File: src/rtl/uart_pkg.sv
//==============================================================================
// Module      : uart_pkg
// Description : Shared definitions for the oversampled UART receiver family.
//               Holds the receive FSM encoding, the parity-mode constants, the
//               legal parameter ranges and a 3-input majority helper.
// Revision    : 1.0 - initial release
//==============================================================================
`default_nettype none

package uart_pkg;

    // Receive FSM encoding
    typedef enum logic [2:0] {
        ST_IDLE   = 3'd0,
        ST_START  = 3'd1,
        ST_DATA   = 3'd2,
        ST_PARITY = 3'd3,
        ST_STOP   = 3'd4
    } rx_state_t;

    // Parity modes
    localparam int PARITY_NONE = 0;
    localparam int PARITY_EVEN = 1;
    localparam int PARITY_ODD  = 2;

    // Legal parameter ranges
    localparam int BAUD_DIV_MIN  = 16;
    localparam int BAUD_DIV_MAX  = 2047;
    localparam int DATA_BITS_MIN = 5;
    localparam int DATA_BITS_MAX = 9;

    // 2-of-3 vote used for the mid-bit decision
    function automatic logic majority3(input logic a, input logic b, input logic c);
        return (a & b) | (a & c) | (b & c);
    endfunction

endpackage

`default_nettype wire

File: src/rtl/uart_rx_param_if.sv
//==============================================================================
// Module      : uart_rx_param_if
// Description : Signal bundle between the UART receiver and its consumer.
//               master : the receiver (samples rxsdi, drives the results)
//               slave  : the line driver / word consumer
//               Signals: rxsdi, rxpd, rxen, rx_start, parity_err, frame_err,
//               busy; with UART_RX_FIFO_EN defined also rd, empty, overrun.
// Revision    : 1.0 - initial release
//==============================================================================
`default_nettype none

interface uart_rx_param_if #(
    parameter int DATA_BITS = 8
);
    logic                 rxsdi;
    logic [DATA_BITS-1:0] rxpd;
    logic                 rxen;
    logic                 rx_start;
    logic                 parity_err;
    logic                 frame_err;
    logic                 busy;
`ifdef UART_RX_FIFO_EN
    logic                 rd;
    logic                 empty;
    logic                 overrun;

    modport master (
        input  rxsdi, rd,
        output rxpd, rxen, rx_start, parity_err, frame_err, busy, empty, overrun
    );
    modport slave (
        output rxsdi, rd,
        input  rxpd, rxen, rx_start, parity_err, frame_err, busy, empty, overrun
    );
`else
    modport master (
        input  rxsdi,
        output rxpd, rxen, rx_start, parity_err, frame_err, busy
    );
    modport slave (
        output rxsdi,
        input  rxpd, rxen, rx_start, parity_err, frame_err, busy
    );
`endif
endinterface

`default_nettype wire

File: src/rtl/uart_rx_sync.sv
//==============================================================================
// Module      : uart_rx_sync
// Description : 2-FF synchroniser for an asynchronous serial line, followed by
//               a previous-sample register and falling-edge detect.
//               All stages reset to 1 (idle line level) so a line that is low
//               out of reset produces exactly one edge after the chain fills.
// Ports       : clk, rst   - system clock / synchronous active-high reset
//               rxsdi      - asynchronous serial input
//               sync       - synchronised line level
//               fall       - high while sync=0 and the previous sample was 1
// Revision    : 1.0 - initial release
//==============================================================================
`default_nettype none

module uart_rx_sync (
    input  wire logic clk,
    input  wire logic rst,
    input  wire logic rxsdi,
    output logic      sync,
    output logic      fall
);

    logic r_meta;
    logic r_sync;
    logic r_prev;

    always_ff @(posedge clk) begin
        if (rst) begin
            r_meta <= 1'b1;
            r_sync <= 1'b1;
            r_prev <= 1'b1;
        end else begin
            r_meta <= rxsdi;
            r_sync <= r_meta;
            r_prev <= r_sync;
        end
    end

    assign sync = r_sync;
    assign fall = ~r_sync & r_prev;

endmodule

`default_nettype wire

File: src/rtl/uart_rx_param.sv
//==============================================================================
// Module      : uart_rx_param
// Description : Oversampled UART receiver running directly on the system
//               clock. Each bit is decided by a 2-of-3 vote of the samples at
//               cnt = MID-1, MID, MID+1 (MID = BAUD_DIV/2). Words are
//               delivered LSB first with parity/framing error flags.
//               Optional macro UART_RX_FIFO_EN adds a 4-entry result FIFO
//               (rd/empty/overrun); rxen then means "FIFO not empty".
// Ports       : clk, rst - system clock / synchronous active-high reset
//               rx       - uart_rx_param_if.master bundle
// Revision    : 1.0 - initial release
//==============================================================================
`default_nettype none

module uart_rx_param
    import uart_pkg::*;
#(
    parameter int BAUD_DIV    = 1042,
    parameter int DATA_BITS   = 8,
    parameter int PARITY_MODE = 0,
    parameter int STOP_BITS   = 1
) (
    input  wire logic       clk,
    input  wire logic       rst,
    uart_rx_param_if.master rx
);

    localparam int                CNT_W   = $clog2(BAUD_DIV);
    localparam logic [CNT_W-1:0] MID     = CNT_W'(BAUD_DIV / 2);
    localparam logic [CNT_W-1:0] MID_M1  = CNT_W'(BAUD_DIV / 2 - 1);
    localparam logic [CNT_W-1:0] MID_P1  = CNT_W'(BAUD_DIV / 2 + 1);
    localparam logic [CNT_W-1:0] CNT_MAX = CNT_W'(BAUD_DIV - 1);
    localparam logic [3:0]       LAST_DATA = 4'(DATA_BITS - 1);
    localparam logic [3:0]       LAST_STOP = 4'(STOP_BITS - 1);

    generate
        if (BAUD_DIV < BAUD_DIV_MIN || BAUD_DIV > BAUD_DIV_MAX ||
            DATA_BITS < DATA_BITS_MIN || DATA_BITS > DATA_BITS_MAX ||
            PARITY_MODE < PARITY_NONE || PARITY_MODE > PARITY_ODD ||
            STOP_BITS < 1 || STOP_BITS > 2) begin : g_param_check
            $error("uart_rx_param: illegal parameter combination");
        end
    endgenerate

    logic w_sync;
    logic w_fall;

    uart_rx_sync u_sync (
        .clk   (clk),
        .rst   (rst),
        .rxsdi (rx.rxsdi),
        .sync  (w_sync),
        .fall  (w_fall)
    );

    rx_state_t            r_state;
    logic [CNT_W-1:0]     r_cnt;
    logic [3:0]           r_bit_idx;
    logic                 r_smp_a;
    logic                 r_smp_b;
    logic [DATA_BITS-1:0] r_shift;
    logic                 r_perr_acc;
    logic                 r_ferr_acc;
    logic                 r_start_pulse;
    logic                 r_done;
    logic [DATA_BITS-1:0] r_data;
    logic                 r_perr;
    logic                 r_ferr;

    logic w_tick;
    logic w_vote;
    logic w_par_xor;

    // The third vote sample is the live synchronised level at cnt = MID+1.
    assign w_tick    = (r_cnt == MID_P1);
    assign w_vote    = majority3(r_smp_a, r_smp_b, w_sync);
    assign w_par_xor = (^r_shift) ^ w_vote;

    always_ff @(posedge clk) begin
        if (rst) begin
            r_state       <= ST_IDLE;
            r_cnt         <= '0;
            r_bit_idx     <= '0;
            r_smp_a       <= 1'b1;
            r_smp_b       <= 1'b1;
            r_shift       <= '0;
            r_perr_acc    <= 1'b0;
            r_ferr_acc    <= 1'b0;
            r_start_pulse <= 1'b0;
            r_done        <= 1'b0;
            r_data        <= '0;
            r_perr        <= 1'b0;
            r_ferr        <= 1'b0;
        end else begin
            r_start_pulse <= 1'b0;
            r_done        <= 1'b0;
            r_perr        <= 1'b0;
            r_ferr        <= 1'b0;

            if (r_cnt == MID_M1) r_smp_a <= w_sync;
            if (r_cnt == MID)    r_smp_b <= w_sync;

            // Free-running within a frame: after the start-bit vote at MID+1
            // the wrap keeps every later vote exactly BAUD_DIV cycles apart,
            // i.e. at mid-bit.
            if (r_state == ST_IDLE || r_cnt == CNT_MAX) begin
                r_cnt <= '0;
            end else begin
                r_cnt <= r_cnt + CNT_W'(1);
            end

            case (r_state)
                ST_IDLE: begin
                    if (w_fall) begin
                        r_state       <= ST_START;
                        r_start_pulse <= 1'b1;
                    end
                end
                ST_START: begin
                    if (w_tick) begin
                        if (w_vote) begin
                            r_state <= ST_IDLE;       // glitch, not a start bit
                        end else begin
                            r_state    <= ST_DATA;
                            r_bit_idx  <= '0;
                            r_perr_acc <= 1'b0;
                            r_ferr_acc <= 1'b0;
                        end
                    end
                end
                ST_DATA: begin
                    if (w_tick) begin
                        r_shift <= {w_vote, r_shift[DATA_BITS-1:1]};
                        if (r_bit_idx == LAST_DATA) begin
                            r_bit_idx <= '0;
                            r_state   <= (PARITY_MODE != PARITY_NONE) ? ST_PARITY : ST_STOP;
                        end else begin
                            r_bit_idx <= r_bit_idx + 4'd1;
                        end
                    end
                end
                ST_PARITY: begin
                    if (w_tick) begin
                        r_perr_acc <= (PARITY_MODE == PARITY_ODD) ? ~w_par_xor : w_par_xor;
                        r_state    <= ST_STOP;
                    end
                end
                ST_STOP: begin
                    if (w_tick) begin
                        if (!w_vote) r_ferr_acc <= 1'b1;
                        if (r_bit_idx == LAST_STOP) begin
                            // Back to IDLE at mid-bit so a start edge right at
                            // the end of the stop bit is not missed.
                            r_state <= ST_IDLE;
                            r_done  <= 1'b1;
                            r_data  <= r_shift;
                            r_perr  <= r_perr_acc;
                            r_ferr  <= r_ferr_acc | ~w_vote;
                        end else begin
                            r_bit_idx <= r_bit_idx + 4'd1;
                        end
                    end
                end
                default: r_state <= ST_IDLE;
            endcase
        end
    end

    assign rx.rx_start = r_start_pulse;
    assign rx.busy     = (r_state != ST_IDLE);

`ifdef UART_RX_FIFO_EN
    localparam int FW = DATA_BITS + 2;

    logic [FW-1:0] r_mem [4];
    logic [1:0]    r_wr_ptr;
    logic [1:0]    r_rd_ptr;
    logic [2:0]    r_count;
    logic          r_not_empty;
    logic          r_overrun;

    logic          w_full;
    logic          w_pop;
    logic          w_push;
    logic [2:0]    w_count_nxt;
    logic [FW-1:0] w_head;

    assign w_full = (r_count == 3'd4);
    assign w_pop  = rx.rd & r_not_empty;
    // A pop in the same cycle frees the slot, so a full FIFO still accepts.
    assign w_push = r_done & (~w_full | w_pop);

    always_comb begin
        w_count_nxt = r_count;
        if (w_push && !w_pop)      w_count_nxt = r_count + 3'd1;
        else if (!w_push && w_pop) w_count_nxt = r_count - 3'd1;
    end

    always_ff @(posedge clk) begin
        if (rst) begin
            for (int i = 0; i < 4; i++) r_mem[i] <= '0;
            r_wr_ptr    <= '0;
            r_rd_ptr    <= '0;
            r_count     <= '0;
            r_not_empty <= 1'b0;
            r_overrun   <= 1'b0;
        end else begin
            if (w_push) begin
                r_mem[r_wr_ptr] <= {r_perr, r_ferr, r_data};
                r_wr_ptr        <= r_wr_ptr + 2'd1;
            end
            if (w_pop) r_rd_ptr <= r_rd_ptr + 2'd1;
            if (r_done && !w_push) r_overrun <= 1'b1;
            r_count     <= w_count_nxt;
            r_not_empty <= (w_count_nxt != 3'd0);
        end
    end

    assign w_head        = r_mem[r_rd_ptr];
    assign rx.rxen       = r_not_empty;
    assign rx.rxpd       = r_not_empty ? w_head[DATA_BITS-1:0] : '0;
    assign rx.parity_err = r_not_empty & w_head[FW-1];
    assign rx.frame_err  = r_not_empty & w_head[FW-2];
    assign rx.empty      = ~r_not_empty;
    assign rx.overrun    = r_overrun;
`else
    assign rx.rxen       = r_done;
    assign rx.rxpd       = r_data;
    assign rx.parity_err = r_perr;
    assign rx.frame_err  = r_ferr;
`endif

endmodule

`default_nettype wire
File: src/flat_wrapper.sv
// flat-port wrapper written by rule: the top's interface ports become plain ports
module uart_rx_param_flat import uart_pkg::*;
#(
    parameter int BAUD_DIV    = 1042,
    parameter int DATA_BITS   = 8,
    parameter int PARITY_MODE = 0,
    parameter int STOP_BITS   = 1
)
  (clk, rst, rx_rxsdi, rx_rxpd, rx_rxen, rx_rx_start, rx_parity_err, rx_frame_err, rx_busy);
  uart_rx_param_if #(.DATA_BITS(DATA_BITS)) rx_i ();
  input  wire logic clk;
  input  wire logic rst;
  input wire logic [$bits(rx_i.rxsdi)-1:0] rx_rxsdi;
  output wire logic [$bits(rx_i.rxpd)-1:0] rx_rxpd;
  output wire logic [$bits(rx_i.rxen)-1:0] rx_rxen;
  output wire logic [$bits(rx_i.rx_start)-1:0] rx_rx_start;
  output wire logic [$bits(rx_i.parity_err)-1:0] rx_parity_err;
  output wire logic [$bits(rx_i.frame_err)-1:0] rx_frame_err;
  output wire logic [$bits(rx_i.busy)-1:0] rx_busy;
  assign rx_i.rxsdi = rx_rxsdi;
  assign rx_rxpd = rx_i.rxpd;
  assign rx_rxen = rx_i.rxen;
  assign rx_rx_start = rx_i.rx_start;
  assign rx_parity_err = rx_i.parity_err;
  assign rx_frame_err = rx_i.frame_err;
  assign rx_busy = rx_i.busy;
  uart_rx_param #(.BAUD_DIV(BAUD_DIV), .DATA_BITS(DATA_BITS), .PARITY_MODE(PARITY_MODE), .STOP_BITS(STOP_BITS)) u_core (.clk(clk), .rst(rst), .rx(rx_i));
endmodule
File: config.mk
export PLATFORM = asap7
export DESIGN_NAME = uart_rx_param_flat
export DESIGN_NICKNAME = d
export VERILOG_FILES = /design/src/rtl/uart_pkg.sv /design/src/rtl/uart_rx_param_if.sv /design/src/rtl/uart_rx_sync.sv /design/src/rtl/uart_rx_param.sv /design/src/flat_wrapper.sv
export SDC_FILE = /design/constraint.sdc
export NUM_CORES = 1
export LEC_CHECK = 0
export ABC_AREA = 1
export BUFFER_PORTS_ARGS = -buffer_cell BUFx4_ASAP7_75t_R
export CORE_ASPECT_RATIO = 0.9
export CORE_UTILIZATION = 60
export CORNER = WC
export CTS_BUF_LIST = BUFx4_ASAP7_75t_R
export DETAILED_ROUTE_END_ITERATION = 10
export PLACE_DENSITY = 0.81
export SYNTH_ARGS = -nofsm -noshare
export SYNTH_HDL_FRONTEND = slang
export SYNTH_SLANG_ARGS = --single-unit
export TNS_END_PERCENT = 20
File: constraint.sdc
# times in ps, capacitances in fF
create_clock -name clk -period 1188 [get_ports clk]
set_clock_uncertainty 15 [all_clocks]
set_input_delay 237.6 -clock clk [delete_from_list [all_inputs] [get_ports clk]]
set_output_delay 237.6 -clock clk [all_outputs]
set_load 1 [all_outputs]
==> results of run 1 <==
power by group:
part | total (mW) | leakage [nW] | internal (mW) | switching, mW
sequential | 0.0361 | 117 | 0.0355 | 0.000461
clock | 0.0186 | 11.4 | 0.00678 | 0.0119
combinational | 0.00768 | 399 | 0.00250 | 0.00478
synthesized netlist by cell type:
cell	number	area share, %
NAND2x2	5	2.0
XNOR2x2	3	1.3
OA21x2	11	3.0
OR2x2	1	0.23
XOR2x2	5	2.1
AOI22x1	1	0.39
BUFx4f	2	0.62
BUFx2	2	0.39
NAND3x1	12	5.2
INVx1	50	5.9
OAI22x1	1	0.39
NOR3x1	4	1.7
AND2x2	4	0.94
AND3x1	11	2.6
OR3x1	5	1.2
AOI21x1	31	9.7
BUFx6f	3	1.2
AOI211x1	2	0.94
INVx4	1	0.23
AO21x1	13	3.0
MAJx2	1	0.35
NAND2x1	27	6.3
AND4x1	2	0.55
INVx2	6	0.94
NOR2x1	24	5.6
OAI21x1	18	5.6
DFFHQNx1	45	35
BUFx3	1	0.23
NOR2x2	6	2.3
cells by family (layout without fill, tap and decap cells):
logic type	after synthesis	after routing	share of synthesized area, %
buf+inv	65	80	9.45
fa+ha+maj	1	1	0.351
xor+xnor	8	8	3.43
simple gates	101	101	28.6
compound gates	77	77	23.1
flops	45	45	35.1
layer usage:
| layer | track usage (%) | vias to the layer above | routed length (um) |
|---|---|---|---|
| M7 | 0 | - | 0 |
| M4 | 2.18 | 15 | 32 |
| M6 | 0 | 0 | 0 |
| M3 | 12.7 | 70 | 230 |
| M1 | - | 971 | - |
| M2 | 17.8 | 1212 | 240 |
| M5 | 1.94 | 0 | 10 |
flip-flops by register name, indices dropped and copies added, names as in the netlist:
signal	count
u_core.rx.rx_start	1
u_core.r_cnt	11
u_core.r_ferr_acc	1
u_core.r_smp_a	1
u_core.r_state	3
u_core.r_smp_b	1
u_core.r_perr_acc	1
u_core.u_sync.r_meta	1
u_core.u_sync.sync	1
u_core.r_shift	8
u_core.rx.rxen	1
u_core.rx.rxpd	8
u_core.rx.frame_err	1
u_core.u_sync.r_prev	1
u_core.rx.parity_err	1
u_core.r_bit_idx	4
through the flow:
| stage | cell area (um2) | std cells | setup WS (ps) | power (mW) |
|---|---|---|---|---|
| floorplan | 37.4 | 297 | 704 | 0.0444 |
| global placement | 39.6 | 358 | 659 | 0.0453 |
| detailed placement | 39.6 | 358 | 651 | 0.0453 |
| CTS | 40.3 | 366 | 553 | 0.0627 |
| global route | 40.3 | 366 | 538 | 0.0642 |
| finish | 40.3 | 366 | 553 | 0.0624 |
worst max-delay path by stage:
stage | to | start | cells past startpoint
floorplan | rx_busy | u_core.r_state[1] | 3
global placement | rx_busy | u_core.r_state[1] | 4
detailed placement | rx_busy | u_core.r_state[1] | 4
CTS | rx_busy | u_core.r_state[1] | 4
global route | rx_busy | u_core.r_state[1] | 4
finish | rx_busy | u_core.r_state[1] | 4
cell type report:
type                    instances  area, um2
multi-input cells             187       20.7
fillers                       327       19.9
flip-flops and latches         45       13.1
inverters                      57       2.62
well taps                      54       1.57
repair buffers                 15       1.53
clock buffers                   5      0.510
clock inverters                 3      0.219
worst max-delay path, stage by stage (launching register included):
cell and delay, ps:
DFFHQNx1 123, NAND2x1 57, NOR2x1 46, INVx1 31
BUFx4 42
==> results.txt, run 1 <==
VDD IR max: 512 uV
Die Y-Extent: 9.49 um
worst hold path cell count: 1
RR Endpoint: u_core.r_bit_idx[3]
initial core utilization: 62.0%
reg-to-reg slack, setup: 750 ps
GR Util All Layers: 7.11%
hold_sp: u_core.u_sync.r_meta
Worst setup SP type: register
Final Util: 66.9%
die width: 10.3 um
register area share after synthesis: 35.1%
CTS max path bufs: 2
vias: 2268
Post-CTS Hold Fix Bufs: 0
HP Class: reg2reg
die area: 97.9 um2
Num CTS Buffers: 5
most frequent cells in the layout: 50 x INVx1, 45 x DFFHQNx1, 31 x AOI21x1, 27 x NAND2x1, 24 x NOR2x1
drt first pass iters: 3
CP Class: reg2out
first-iteration detailed-routing DRC count: 30
final setup fails: 0
Rows: 27
Resized cells post-CTS: 0
number of port buffers: 15
number of max-cap violations: 0
worst slew margin relative to its limit: 58.1%
grt ovf: 0
Ant. Diodes: 0
P per Cell Area: 1550 mW/mm2
setup tns final: 0 ps
wire per inst: 1.40 um
I/O pin count: 16
Residual DRC: 0
Synth Register Bits: 45
Final Hold Violating Endpoints: 0
Worst Tran Pin Value: 134 ps
RSZ-0062 raised after global routing: no
leak pwr: 528 nW
largest net degree at the start of global routing: 27
Fin Hold WS: 57.2 ps
Clock Pin Slew Worst Setup and Hold Paths: 40 ps
Total Nets Final: 314
Worst-Skew Late Latency: 84 ps
crit path time final: 635 ps
vias per cell: 6.20
HPWL after detailed placement: 406 um
Reg-to-Reg Start: u_core.r_state[1]
Setup Buffers After CTS: 0
post-synthesis cell count: 297
Syn Nets: 300
Num Clock Sinks: 45
gp weighted congestion: 0.529
synthesis-to-layout area growth: 7.85%
post-synthesis cell type count: 29
mapped cell area: 37.4 um2
final worst-path cycle share: 53.4%
Core ar.: 60.2 um2
TritonCTS clock tree: built
vias in the first global route: 2078
antenna-violating nets left: 0
Worst setup EP type: primary output
Required @ worst endpoint: 935 ps
Hold EP: u_core.u_sync.sync
Critical Path AT: 382 ps
commonest non-fill, non-tap cell in the layout: INVx1
status: completed
Yosys warnings: 1
Worst Path Max Fanout: 6
clock root buffer: BUFx4
reg2reg path depth: 8
first-pass GRT wire length: 910 um
Max Fclk: 1580 MHz
Mean Syn Cell Area: 0.126 um2
H-Tree Depth: 2
Pins Over Slew Limit: 0
drt total wl: 514 um
share of cells above drive strength 1: 21.2%
Note: power is estimated with default switching activity, not from simulation.
==> run 2: changes to the inputs <==
CORE_UTILIZATION = 56   (was 60)
PLACE_DENSITY = 0.79   (was 0.81)
clock period = 555 ps   (was 1188 ps; I/O delays follow)
==> run 2 against run 1 <==
Compared with the run above: worst hold slack better by 0.64 ps; count of clock-buffer cells in the layout is the same; critical path depth stayed put; largest cell class unchanged; final area is essentially flat.
==> results.txt, run 2 (same netlist as run 1, synthesis figures left out) <==
commonest non-fill, non-tap cell in the layout: INVx1
reg2reg path depth: 6
Residual DRC: 0
final worst-path cycle share: 91.6%
Num Clock Sinks: 45
drt total wl: 544 um
leak pwr: 527 nW
P per Cell Area: 3260 mW/mm2
HPWL after detailed placement: 428 um
Worst setup EP type: primary output
reg-to-reg slack, setup: 116 ps
die width: 10.6 um
worst hold path cell count: 2
I/O pin count: 16
die area: 103 um2
synthesis-to-layout area growth: 7.88%
GR Util All Layers: 6.72%
Total Nets Final: 314
clock root buffer: BUFx4
share of cells above drive strength 1: 21.2%
CTS max path bufs: 2
setup tns final: 0 ps
Register Area: 13.1 um2
fill cell count: 355
vias in the first global route: 2092
Setup Buffers After CTS: 0
DR WL M3: 251 um
worst slew margin relative to its limit: 56.2%
Core ar.: 64.5 um2
Setup WS post-layout: 46.6 ps
Worst setup SP type: register
vias per cell: 6.29
Post-CTS Hold Fix Bufs: 0
Final Hold Violating Endpoints: 0
Worst Path Max Fanout: 6
Pwr Total: 131 uW
H-Tree Depth: 2
Reg with most FFs: u_core.r_cnt
Ant. Diodes: 0
Reg-to-Reg Start: u_core.r_state[1]
Max Fclk: 1970 MHz
M4 Wirelength: 41 um
HP Class: in2reg
most frequent cells in the layout: 50 x INVx1, 45 x DFFHQNx1, 31 x AOI21x1, 27 x NAND2x1, 24 x NOR2x1
drt first pass iters: 2
CP Class: reg2out
status: completed
wire per inst: 1.48 um
antenna-violating nets left: 0
WL M2: 243 um
Rows: 28
Die Y-Extent: 9.75 um
Clock Pin Slew Worst Setup and Hold Paths: 41 ps
hold_sp: rx_rxsdi
final setup fails: 0
number of max-cap violations: 0
gp weighted congestion: 0.548
Worst-Skew Late Latency: 82 ps
vias: 2314
initial core utilization: 57.9%
grt ovf: 0
RR Endpoint: u_core.r_cnt[4]
TritonCTS clock tree: built
RSZ-0062 raised after global routing: no
Pins Over Slew Limit: 0
Multi-input gate area: 20.7 um2
Critical Path AT: 382 ps
Num CTS Buffers: 5
Hold EP: u_core.u_sync.r_meta
largest net degree at the start of global routing: 27
Resized cells post-CTS: 0
first-iteration detailed-routing DRC count: 52
VDD IR max: 1280 uV
pre-CTS WS: 126 ps
Worst Tran Pin Value: 140 ps
Required @ worst endpoint: 429 ps
number of flip-flops in the largest register: 11
crit path time final: 508 ps
first-pass GRT wire length: 917 um
number of port buffers: 15
-- run 2: cell count changes in the layout (fill, tap and decap cells not counted) --
cell,change
INVx2,+2
INVx3,-1
INVx4,-1
-- run 2: area by class of cell --
type	instances	share of cell area [%]
Multi-Input combinational cell	187	51.4
Clock inverter	3	0.434
Inverter	57	6.51
Timing Repair Buffer	15	3.80
Tap cell	56	4.05
Sequential cell	45	32.6
Clock buffer	5	1.27
-- run 2: power breakdown --
part | leakage [nW] | internal [mW] | switching, mW
combinational | 399 | 0.00536 | 0.0104
clock | 10.4 | 0.0139 | 0.0240
sequential | 117 | 0.0761 | 0.00107
-- run 2: worst max-delay path by stage --
stage | from | end | slack, ps | cells past startpoint
after floorplan | u_core.r_cnt[0] | u_core.r_shift[7] | 154 | 7
after global placement | u_core.r_state[1] | u_core.r_cnt[4] | 131 | 6
after detailed placement | u_core.r_state[1] | u_core.r_cnt[5] | 126 | 6
after CTS | u_core.r_state[1] | rx_busy | 49 | 4
after global routing | u_core.r_state[1] | rx_busy | 33 | 4
final | u_core.r_state[1] | rx_busy | 47 | 4
-- run 2: layer usage --
metal  up-vias  GRT usage (%)  part of all wire (%)
M4          15           2.02                   7.5
M2        1235           17.6                    45
M3          93           11.8                    46
M6           0              0                     0
M1         971              -                     -
M7           -              0                     0
M5           0           1.44                   1.7
-- run 2: through the flow --
step | std cells | util (%) | area, um2 | hold slack [ps]
3_5_place_dp | 360 | 61.4 | 39.6 | 63.4
5_1_grt | 368 | 62.5 | 40.3 | 53.7
4_1_cts | 368 | 62.5 | 40.3 | 56.6
6_report | 368 | 62.5 | 40.3 | 57.9
3_3_place_gp | 360 | 61.4 | 39.6 | 62.3
2_1_floorplan | 297 | - | 37.4 | 52.4
-- run 2: critical path: stages, from the launching register on --
cell and delay (ps):
DFFHQNx1 123, NAND2x1 58, NOR2x1 48, INVx1 30, BUFx4 41
==> run 3: changes to the inputs <==
ABC_AREA = unset   (was 1)
SYNTH_HIERARCHICAL = 1   (was unset)
SYNTH_MINIMUM_KEEP_SIZE = 0   (was unset)
==> run 3 against run 2 <==
Compared with the run above: clock power grew 8.7%; sequential power shrank 2%; final area fell by 9.9%; sequential cell count unchanged; via count down 9.0%; largest power group unchanged; critical path depth is 2 higher; combinational power down 72%; total power is 7.4% lower; critical endpoint is now u_core/rx.rxpd[2]; count of clock-buffer cells in the layout did not move; die area down 4.6%; worst hold slack lost 4.6 ps.
==> results.txt, run 3 <==
status: completed
TritonCTS clock tree: built
wire per inst: 1.47 um
Required @ worst endpoint: 604 ps
worst slew margin relative to its limit: 31.2%
CP top delay family: simple AND/OR/NAND/NOR gates
synthesis-to-layout area growth: 3.06%
Setup Buffers After CTS: 0
first-iteration detailed-routing DRC count: 45
Pint: 92.2 uW
gp weighted congestion: 0.510
Post-CTS Hold Fix Bufs: 0
leak pwr: 515 nW
Clock Pin Slew Worst Setup and Hold Paths: 40 ps
Synth async-reset ratio: 0%
first-pass GRT wire length: 838 um
die width: 10.4 um
Sw Pwr: 28.9 uW
Ant. Diodes: 0
number of flip-flops in the largest register: 11
antenna-violating nets left: 0
Clock Power Share: 33.9%
setup tns final: 0 ps
CP Class: reg2reg
Max Fclk: 2090 MHz
number of buffers and inverters on the critical path: 1
Final Hold Violating Endpoints: 0
Reg with most FFs: u_core/r_cnt
GR Util All Layers: 6.46%
Num CTS Buffers: 5
clock root buffer: BUFx4
crit path cell chain: NAND2x1, OR5x1, OR5x1, BUFx2, NAND2x1, OA211x2
HP Class: in2reg
reg-to-reg slack, setup: 76 ps
mapped cell area: 35.2 um2
Yosys warnings: 34
top-area cell type share of the netlist area: 37.2%
Resized cells post-CTS: 0
Pwr Total: 122 uW
Worst-Skew Late Latency: 83 ps
HPWL after detailed placement: 357 um
H-Tree Depth: 2
Critical Path AT: 529 ps
Core ar.: 60.6 um2
number of max-cap violations: 0
Worst Tran Pin Value: 220 ps
Residual DRC: 0
Rows: 27
VDD IR max: 913 uV
Syn Nets: 280
I/O pin count: 16
Placed Instances: 320
final worst-path cycle share: 86.4%
most frequent cell after synthesis: DFFHQNx1
Total Nets Final: 276
drt first pass iters: 4
largest net degree at the start of global routing: 19
initial core utilization: 58.1%
commonest non-fill, non-tap cell in the layout: DFFHQNx1
Synth Register Bits: 45
grt ovf: 0
Worst setup EP type: register
top cells by area, synth: DFFHQNx1 37%, NAND2x1 9.2%, OA211x2 5.6%
P per Cell Area: 3350 mW/mm2
Final Instance Count excl. Fillers: 328
crit path time final: 479 ps
final setup fails: 0
Yosys top cell by area: DFFHQNx1
share of cells above drive strength 1: 33.6%
most frequent cells in the layout: 45 x DFFHQNx1, 39 x INVx1, 37 x NAND2x1, 20 x BUFx4, 17 x OA211x2
vias in the first global route: 1968
die area: 98.7 um2
most instantiated cells after synthesis: 45 x DFFHQNx1, 39 x INVx1, 37 x NAND2x1
Critical-path top delay cell: DFFHQNx1
Mean Syn Cell Area: 0.127 um2
drt total wl: 483 um
Die Y-Extent: 9.53 um
top_reg_cell synth: DFFHQNx1
Worst Path Max Fanout: 18
CTS max path bufs: 2
vias: 2106
Pins Over Slew Limit: 0
post-synthesis cell count: 277
number of port buffers: 15
Num Clock Sinks: 45
sequential share of power: 62.5%
register area share after synthesis: 37.2%
Switching Fraction: 23.8%
vias per cell: 6.42
Worst setup SP type: register
post-synthesis cell type count: 38
combinational share of power: 3.7%
RSZ-0062 raised after global routing: no
max incr delay on CP: 112 ps
-- run 3: cell count changes in the layout (fill, tap and decap cells not counted), sizes merged, moves of 8 or more --
cell	previous run	this run
OR2	1	10
INV	60	44
AOI21	31	4
NAND3	12	3
OA211	0	17
OAI21	18	5
OA21	11	3
NOR2	30	5
-- run 3: final timing paths --
kind | startpoint | to | depth (start not counted)
hold / removal | rst | u_core/r_state[2] | 2
hold reg to reg | u_core/u_sync/r_meta | u_core/u_sync/sync | 1
setup reg to reg | u_core/r_cnt[5] | u_core/rx.rxpd[2] | 6
setup / recovery | u_core/r_cnt[5] | u_core/rx.rxpd[2] | 6
-- run 3: cell families (layout without fill, tap and decap cells) --
kind of cell | count (synthesis) | count (layout) | synth area share [%]
fa+ha+maj | 2 | 2 | 0.745
compound gates | 43 | 43 | 14.2
xor+xnor | 12 | 12 | 5.46
flops | 45 | 45 | 37.2
buf+inv | 71 | 68 | 14.0
simple gates | 104 | 104 | 28.3
-- run 3: worst register-to-register path, delay by kind of cell (launching register included) --
family          cells  stage delay (ps)
buf+inv             1               71
compound gates      1               43
flops               1              112
simple gates        4              220
-- run 3: final cells by class --
| class | count | area, um2 |
|---|---|---|
| fill | 311 | 24.3 |
| multi-input combinational | 161 | 17.2 |
| sequential | 45 | 13.1 |
| inverter | 41 | 1.85 |
| timing repair buffer | 19 | 1.82 |
| tap | 54 | 1.57 |
| clock buffer | 5 | 0.510 |
| clock inverter | 3 | 0.262 |
-- run 3: metrics by stage --
step	utilization [%]	hold slack, ps	worst slack [ps]	cell area, um2
after floorplan	-	52.0	92.3	35.2
after global placement	58.6	53.8	86.0	35.5
after detailed placement	58.6	54.4	81.2	35.5
after CTS	59.9	52.7	77.5	36.3
after global routing	59.9	51.1	62.8	36.3
final	59.9	53.3	75.6	36.3
-- run 3: layer usage --
metal  track usage (%)  routed length (um)  vias up
M5                1.45                   6        0
M3                12.6                 232       93
M7                   0                   0        -
M4                1.98                  32       15
M1                   -                   -      893
M6                   0                   0        0
M2                15.3                 212     1105
-- run 3: power by group through the flow --
stage                     Combinational (mW)  Clock [mW]  Sequential (mW)
after CTS                            0.00448      0.0414           0.0760
final                                0.00445      0.0412           0.0760
after detailed placement             0.00447           0           0.0793
after global placement               0.00446           0           0.0793
after floorplan                      0.00403           0           0.0790
after global routing                 0.00471      0.0437           0.0760
